===== src/rtl/uart_tx_frm.sv =====
// UART transmit framer: start, LSB-first data, optional parity, stop bit(s).
// Define UART_TX_TWO_STOP_EN for two stop bits (default is one).
module uart_tx_frm #(
    parameter int DATA_WIDTH   = 8,
    parameter int CLKS_PER_BIT = 16
) (
    input  logic                  i_clk,
    input  logic                  i_rst,
    input  logic                  i_data_valid,
    input  logic [DATA_WIDTH-1:0] i_p_data,
    input  logic                  i_par_en,
    input  logic                  i_par_typ,
    output logic                  o_tx_out,
    output logic                  o_busy,
    output logic                  o_done
);

    localparam int CW = $clog2(CLKS_PER_BIT);
    localparam int IW = $clog2(DATA_WIDTH);

    typedef enum logic [2:0] {
        S_IDLE,
        S_START,
        S_DATA,
        S_PARITY,
        S_STOP
    } state_t;

    state_t                r_state, w_state;
    logic [CW-1:0]         r_cnt, w_cnt;
    logic [IW-1:0]         r_idx, w_idx;
    logic [DATA_WIDTH-1:0] r_data, w_data;
    logic                  r_par_en, w_par_en;
    logic                  r_par_bit, w_par_bit;
    logic                  r_tx, w_tx;
    logic                  r_busy, w_busy;
    logic                  r_done, w_done;
    logic                  w_bit_end;
    logic                  w_last_idx;
`ifdef UART_TX_TWO_STOP_EN
    logic                  r_stop2, w_stop2;
`endif

    assign w_bit_end  = (r_cnt == CW'(CLKS_PER_BIT - 1));
    assign w_last_idx = (r_idx == IW'(DATA_WIDTH - 1));

    always_comb begin
        w_state   = r_state;
        w_cnt     = r_cnt;
        w_idx     = r_idx;
        w_data    = r_data;
        w_par_en  = r_par_en;
        w_par_bit = r_par_bit;
        w_tx      = r_tx;
        w_busy    = r_busy;
        w_done    = 1'b0;
`ifdef UART_TX_TWO_STOP_EN
        w_stop2   = r_stop2;
`endif
        if (r_state != S_IDLE) begin
            w_cnt = w_bit_end ? '0 : r_cnt + CW'(1);
        end
        unique case (r_state)
            S_IDLE: begin
                w_tx   = 1'b1;
                w_busy = 1'b0;
                if (i_data_valid) begin
                    w_state   = S_START;
                    w_cnt     = '0;
                    w_idx     = '0;
                    w_data    = i_p_data;
                    w_par_en  = i_par_en;
                    // odd parity is the inverse of the data XOR
                    w_par_bit = (^i_p_data) ^ i_par_typ;
                    w_tx      = 1'b0;
                    w_busy    = 1'b1;
                end
            end
            S_START: begin
                if (w_bit_end) begin
                    w_state = S_DATA;
                    w_tx    = r_data[0];
                end
            end
            S_DATA: begin
                if (w_bit_end) begin
                    if (!w_last_idx) begin
                        w_idx = r_idx + IW'(1);
                        w_tx  = r_data[r_idx + IW'(1)];
                    end else if (r_par_en) begin
                        w_state = S_PARITY;
                        w_tx    = r_par_bit;
                    end else begin
                        w_state = S_STOP;
                        w_tx    = 1'b1;
                    end
                end
            end
            S_PARITY: begin
                if (w_bit_end) begin
                    w_state = S_STOP;
                    w_tx    = 1'b1;
                end
            end
            S_STOP: begin
                if (w_bit_end) begin
`ifdef UART_TX_TWO_STOP_EN
                    if (!r_stop2) begin
                        w_stop2 = 1'b1;
                    end else begin
                        w_stop2 = 1'b0;
                        w_state = S_IDLE;
                        w_busy  = 1'b0;
                        w_done  = 1'b1;
                    end
`else
                    w_state = S_IDLE;
                    w_busy  = 1'b0;
                    w_done  = 1'b1;
`endif
                end
            end
            default: begin
                w_state = S_IDLE;
                w_tx    = 1'b1;
                w_busy  = 1'b0;
            end
        endcase
    end

    always_ff @(posedge i_clk or negedge i_rst) begin
        if (!i_rst) begin
            r_state   <= S_IDLE;
            r_cnt     <= '0;
            r_idx     <= '0;
            r_data    <= '0;
            r_par_en  <= 1'b0;
            r_par_bit <= 1'b0;
            r_tx      <= 1'b1;
            r_busy    <= 1'b0;
            r_done    <= 1'b0;
`ifdef UART_TX_TWO_STOP_EN
            r_stop2   <= 1'b0;
`endif
        end else begin
            r_state   <= w_state;
            r_cnt     <= w_cnt;
            r_idx     <= w_idx;
            r_data    <= w_data;
            r_par_en  <= w_par_en;
            r_par_bit <= w_par_bit;
            r_tx      <= w_tx;
            r_busy    <= w_busy;
            r_done    <= w_done;
`ifdef UART_TX_TWO_STOP_EN
            r_stop2   <= w_stop2;
`endif
        end
    end

    assign o_tx_out = r_tx;
    assign o_busy   = r_busy;
    assign o_done   = r_done;

endmodule

===== config.mk =====
export PLATFORM = asap7
export DESIGN_NAME = uart_tx_frm
export DESIGN_NICKNAME = d
export VERILOG_FILES = /design/src/rtl/uart_tx_frm.sv
export SDC_FILE = /design/constraint.sdc
export NUM_CORES = 1
export LEC_CHECK = 0
export ABC_AREA = 0
export BUFFER_PORTS_ARGS = -buffer_cell BUFx4_ASAP7_75t_R
export CORE_UTILIZATION = 30
export CORNER = BC
export CTS_CLUSTER_SIZE = 24
export DETAILED_ROUTE_END_ITERATION = 8
export HOLD_SLACK_MARGIN = 5.0
export SLEW_MARGIN = 30
export SYNTH_ARGS = -nofsm -noshare
export SYNTH_HDL_FRONTEND = slang
export SYNTH_SLANG_ARGS = --single-unit

===== constraint.sdc =====
# times in ps, capacitances in fF
create_clock -name i_clk -period 320 [get_ports i_clk]
set_clock_uncertainty 10 [all_clocks]
set_input_delay 32 -clock i_clk [delete_from_list [all_inputs] [get_ports i_clk]]
set_output_delay 32 -clock i_clk [all_outputs]
set_load 3 [all_outputs]

# [Word level (Yosys, flattened, before mapping)]
# Index checks and enable logic that the tools add are counted.
[totals] register_bits=23 in_bits=13 output_inout_bits=3 elab_cells=68
[classes] addsub=2 n_lt_le_gt_ge=1 eq_ne=13 mux=30 bitwise_logic=3 reduce_logical=10
[op_table] operator="2-to-1 mux 3 bit" count=10
[op_table] operator="2-to-1 mux 4 bit" count=4
[op_table] operator="one-hot mux 3 bit (5 select lines)" count=1
[op_table] operator="inequality test 2 bit (second input constant)" count=7
[op_table] operator="2-to-1 mux 1 bit" count=11
[op_table] operator="AND reduction 4 bit" count=2
[op_table] operator="XOR reduction 8 bit" count=1
[op_table] operator="== test 3 x 2 -> 1 bit (second input constant)" count=2
[op_table] operator="== test 3 bit (second input constant)" count=2
[op_table] operator="one-hot mux 3 bit (2 select lines)" count=1
[op_table] operator="AND reduction 6 bit" count=1
[op_table] operator="one-hot mux 1 bit (5 select lines)" count=1
[op_table] operator="adder 4 x 1 -> 4 bit (second input constant)" count=1
[op_table] operator="== test 4 bit (second input constant)" count=1
[op_table] operator="< comparator 3 x 4 -> 1 bit (second input constant)" count=1
[op_table] operator="AND reduction 2 bit" count=2
[op_table] operator="adder 3 x 1 -> 3 bit (second input constant)" count=1
[op_table] operator="binary-select mux 1 bit (select 3 bit)" count=1
[op_table] operator="== test 3 x 1 -> 1 bit (second input constant)" count=1
[op_table] operator="logical NOT 3 bit" count=1
[op_table] operator="one-hot mux 1 bit (3 select lines)" count=1
[op_table] operator="nonzero test 3 bit" count=1
[op_table] operator="OR reduction 3 bit" count=1
[op_table] operator="NOT 1 bit" count=2
[op_table] operator="2 further kinds" count=2

# [Longest topological paths before layout]
[logic_depth] word_depth=6 ltp_mapped=6 depth_no_buf=5

# [Least setup slack after synthesis]
# OpenSTA, ideal clock, no wires.
[synth_path] path_kind="reg-to-reg" start="register r_cnt[0]" end="register r_idx[0]" setup_ps=14.6 arrival_time_ps=162.9 required_time_ps=295.4 path_slack_ps=132.5 stages_incl_launch_ff=7 n_path_buf=1 period_less_slack_ps=187.5 cell_sequence="DFFASRHQNx1 OR4x1 BUFx3 OR3x1 AO21x1 OAI21x1 OA21x2"
[synth_via] elab_chain_cells=3
[synth_rtl] element="start: declaration" line_no="30" text="logic [CW-1:0] r_cnt, w_cnt;"
[synth_rtl] element="start signal: assignment" line_no="147" text="r_cnt <= w_cnt;"
[synth_rtl] element="== test 4 bit" line_no="44" text="assign w_bit_end = (r_cnt == CW'(CLKS_PER_BIT - 1));"
[synth_rtl] element="inequality test 2 bit (no source line)"
[synth_rtl] element="AND reduction 4 bit (no source line)"
[synth_rtl] element="end signal: assignment" line_no="148" text="r_idx <= w_idx;"
[synth_rtl] element="end: declaration" line_no="31" text="logic [IW-1:0] r_idx, w_idx;"
# Every way passes these cells.
# A chain may end at the register's enable or synchronous reset.

# [Worst setup path in the final report]
[layout_path] start="register r_idx[0]" end="register r_tx (netlist: o_tx_out)"
[layout_via] elab_chain_cells=6 elab_cells_between_ends=7 classes_between="add/sub: 1; eq/ne: 1; mux: 5"
[layout_rtl] element="adder 3 x 1 -> 3 bit" line_no="89" text="w_tx = r_data[r_idx + IW'(1)];"
[layout_rtl] element="binary-select mux 1 bit (select 3 bit)" line_no="89"
[layout_rtl] element="2-to-1 mux 1 bit (not written as such)" line_no="89"
[layout_rtl] element="2-to-1 mux 1 bit (*)" line_no="87" text="if (!w_last_idx) begin"
[layout_rtl] element="2-to-1 mux 1 bit (*)" line_no="86" text="if (w_bit_end) begin"
[layout_rtl] element="one-hot mux 1 bit (5 select lines) (*)" line_no="63" text="unique case (r_state)"
[layout_rtl] element="end signal: assignment" line_no="152" text="r_tx <= w_tx;"
[layout_rtl] element="end: declaration" line_no="35" text="logic r_tx, w_tx;"
# Every way passes the cells marked *; elsewhere a longest branch is shown, timed or not. The select of a mux whose other input is x is not followed.

==> run summary <==
The count of instances resized after the clock tree is built was 0. Using the TritonRoute via totals, the vias-per-cell ratio works out to 5.488. Setup violations remaining at the end of the flow were counted as 0. The sequential area share after synthesis was 43.15%. The tree is rooted in a BUFx2_ASAP7_75t_R. In this run, the clock network consumes 10.4% of the power. Summed over all nets, the half-perimeter wirelength after detailed placement is 233.2 um. After synthesis the netlist holds a flip-flop and latch count of 23.

For the worst setup path, the data required time is 333 ps. The tools report the number of global-route vias before repair as 1319. For this design the ratio of total power to cell area is 19560 nW/um^2. The maximum clock path buffer count was 2.

The first routing iteration left 30 violations. The first detailed-routing pass ran for 2 iterations. The flow ran to the end, and the final reports show no timing, DRC or antenna violations.

The clock edge transition at the registers on the reported setup and hold paths is 29 ps, and the instance count of the mapped netlist is 141. CTS saw 23 sinks. Per report_power, the sequential group accounts for 44.0% of the total. For this run, the top clock speed supported by timing is 4737 MHz. The die covers 104.2 sq um. Measured along the x axis, the die boundary spans 10.21 um. The logs give 36 ps for the clock network latency to the later pin of the worst-skew pair and 0 for the number of maximum-capacitance constraint violations.

The synthesized netlist contains 31 unique library cells. In this run the remaining antenna-violating nets after routing total 0. Of the cells placed in the final design, the portion with a size suffix greater than 1 is 33.87%. For the final max-slew violation count, the log shows 0. In the layout the commonest cells are DFFASRHQNx1_ASAP7_75t_R (23), TIEHIx1_ASAP7_75t_R (23), INVx1_ASAP7_75t_R (17), AO21x1_ASAP7_75t_R (17), BUFx2_ASAP7_75t_R (16). In the global route stage, M2 resource usage came out at 10.23%. Summing all non-filler instances in the final layout gives an area of 24.70 sq um. The finished layout holds 246 standard cells, fillers aside. After detailed placement, the total cell area comes to 23.53 sq um. The run gives 0 ps as the aggregate negative setup slack.

The run gives 12.03 nW as the static leakage. For the count of synthesis-stage warnings from yosys, the log shows 1. The startpoint identified for the worst hold timing path is i_data_valid. For this design the total switching power over the nets is 0.1786 mW. The detailed router placed 1350 vias in this run. Tracing the worst setup path back leads to its startpoint at r_idx[0]$_DFFE_PN0P_. The tightest slew margin relative to the limit is 76.83%. At the end of routability-driven placement, the weighted congestion stood at 0.4961.

For the largest voltage drop on the vdd net, the log shows 2.603 mV. The smallest clock period supported by the final layout is computed as 211.1 ps. Compared with the post-synthesis result, the final layout area differs by 22.22%. The layer flagged by global routing as most heavily used is M2.

The internal power component is 0.3045 mW, and the cell row count is 30. The routing usage on M4 was 1.362%. The final hold violation count came out at 0. In this run, placement finished with an instance count of 230. The startpoint identified for the worst register-to-register timing path is r_idx[0]$_DFFE_PN0P_. Setup repair after global routing left no endpoint under its margin. Fraction of power spent switching nets: 36.96%. The effective utilization at floorplan is 30.60%, and the number of ports placed on the die boundary is 16. TritonCTS built the clock tree. The number of port buffers came out at 15. In this run the standard cell core region covers 66.05 sq um. The final layout contains routed wiring with a total length of 331 um. The overflow left after global routing is 0, and the transition at the pin with the smallest max-transition slack is 74.16 ps.

The tools report the total clock buffers created by CTS as 3. The core occupancy in the finished layout came out at 37.40%. For the number of levels in the clock H-tree, the log shows 1. The type of the worst setup path is reg -> reg. STA classifies the critical path startpoint as a flop. Combinational cells account for 45.6% of the total power. Dividing the detail-routed wire length by the instance count gives 1.346 um.

The number of nets in the layout is 200, and the maximum number of pins on one net before global-route repair is 23. After synthesis the cells add up to 20.21 sq um. The mean instance size in the synthesized netlist came out at 0.1433 sq um.

The first global-routing pass estimated 568 um of wire. In the routed design, unresolved DRC markers number 0. Data on the critical path arrives at its endpoint at 224 ps.

Of all nets on the critical path, the largest fanout is 11. The type of the most critical hold path is in -> reg. Critical path capture point type: a flop.

The final critical-path share of the clock period is 65.96%, and the overall routing resource usage is 4.316%. In this run the vertical extent of the chip is 10.21 um. The repair_antennas step left the layout with diodes totalling 0.

The run gives 8.164% as the M3 usage in global routing.
state kept, by name (all words and copies together) (netlist names):
name / cells
o_busy: 1
o_done: 1
o_tx_out: 1
r_cnt: 4
r_data: 8
r_idx: 3
r_par_bit: 1
r_par_en: 1
r_state: 3
routing by layer:
| metal | vias up | routed length (um) |
|---|---|---|
| M3 | 36 | 160 |
| M6 | 0 | 0 |
| M2 | 764 | 147 |
| M5 | 0 | 9 |
| M4 | 12 | 14 |
| M1 | 538 | - |
| M7 | - | 0 |
synthesized netlist by cell type:
cell type,n,share of area [%]
DFFASRHQNx1_ASAP7_75t_R,23,43
AO21x1_ASAP7_75t_R,17,7.4
INVx1_ASAP7_75t_R,17,3.7
NAND2x1_ASAP7_75t_R,11,4.8
NOR2x1_ASAP7_75t_R,11,4.8
OA211x2_ASAP7_75t_R,6,3.5
OR3x1_ASAP7_75t_R,6,2.6
XNOR2x2_ASAP7_75t_R,6,4.8
OA21x2_ASAP7_75t_R,5,2.5
OAI21x1_ASAP7_75t_R,4,2.3
OR4x1_ASAP7_75t_R,4,2.0
BUFx6f_ASAP7_75t_R,3,2.2
OA22x2_ASAP7_75t_R,3,2.2
OR2x2_ASAP7_75t_R,3,1.3
XOR2x2_ASAP7_75t_R,3,2.4
AND2x2_ASAP7_75t_R,2,0.87
BUFx3_ASAP7_75t_R,2,0.87
BUFx4f_ASAP7_75t_R,2,1.2
AND3x1_ASAP7_75t_R,1,0.43
AND3x4_ASAP7_75t_R,1,1.0
AND4x1_ASAP7_75t_R,1,0.51
AND4x2_ASAP7_75t_R,1,0.58
AO32x1_ASAP7_75t_R,1,0.58
AOI21x1_ASAP7_75t_R,1,0.58
AOI22x1_ASAP7_75t_R,1,0.72
BUFx2_ASAP7_75t_R,1,0.36
NAND2x2_ASAP7_75t_R,1,0.72
NOR3x1_ASAP7_75t_R,1,0.79
OR3x4_ASAP7_75t_R,1,0.65
OR5x1_ASAP7_75t_R,1,0.58
TIEHIx1_ASAP7_75t_R,1,0.22
critical path: stages (launching register included):
cell                     delay, ps
DFFASRHQNx1_ASAP7_75t_R         73
OA22x2_ASAP7_75t_R              30
OA211x2_ASAP7_75t_R             25
OA22x2_ASAP7_75t_R              19
OR4x1_ASAP7_75t_R               26
AOI22x1_ASAP7_75t_R             12
cells by family (layout without fill, tap and decap cells):
group / after synthesis / after routing / synth area share, %
AOI/OAI and AO/OA: 38 / 38 / 19.70
xor gates and xnor gates: 9 / 9 / 7.143
buffers and inverters: 25 / 48 / 8.225
DFF: 23 / 23 / 43.15
other: 1 / 23 / 0.2165
and+or+nand+nor: 45 / 45 / 21.57
repair_timing:
item	in CTS	in global routing
setup buffers	0	0
hold buffers	12	0
endpoints found under the hold margin	31	0
path summary, 6_finish.rpt:
check                                             end  slack, ps  cells past startpoint
min in group asynchronous        o_tx_out$_DFFE_PN1P_         12                      4
worst min-delay path             r_idx[2]$_DFFE_PN0P_         10                      3
worst max-delay path             o_tx_out$_DFFE_PN1P_        109                      5
worst min register to register   o_tx_out$_DFFE_PN1P_         33                      1
worst max register to register   o_tx_out$_DFFE_PN1P_        109                      5
max in group asynchronous       r_data[4]$_DFFE_PN0P_        238                      5
metrics by stage:
| stage | hold slack [ps] | setup slack [ps] | power (mW) |
|---|---|---|---|
| finish | 9.752 | 108.9 | 0.4831 |
| global route | 8.659 | 105.5 | 0.5033 |
| CTS | 9.758 | 110.6 | 0.4852 |
| detailed placement | 30.64 | 115.1 | 0.4332 |
| global placement | 30.60 | 115.0 | 0.4332 |
| floorplan | -3.792 | 132.5 | 0.4107 |
power by group through the flow:
| stage | clock network (mW) | registers (mW) | logic, mW |
|---|---|---|---|
| 6_report | 0.0504 | 0.212 | 0.220 |
| 5_1_grt | 0.0544 | 0.217 | 0.232 |
| 4_1_cts | 0.0509 | 0.213 | 0.221 |
| 2_1_floorplan | 0 | 0.201 | 0.210 |
| 3_5_place_dp | 0 | 0.216 | 0.217 |
| 3_3_place_gp | 0 | 0.216 | 0.217 |
cell type report:
| type | count | area [sq um] |
|---|---|---|
| Inverter | 17 | 0.7436 |
| Timing Repair Buffer | 27 | 2.406 |
| Clock buffer | 4 | 0.2916 |
| Tie cell | 23 | 1.006 |
| Multi-Input combinational cell | 92 | 9.783 |
| Sequential cell | 23 | 8.719 |
| Tap cell | 60 | 1.750 |
| Fill cell | 331 | 41.35 |
Power figures use the tool's default switching activity.
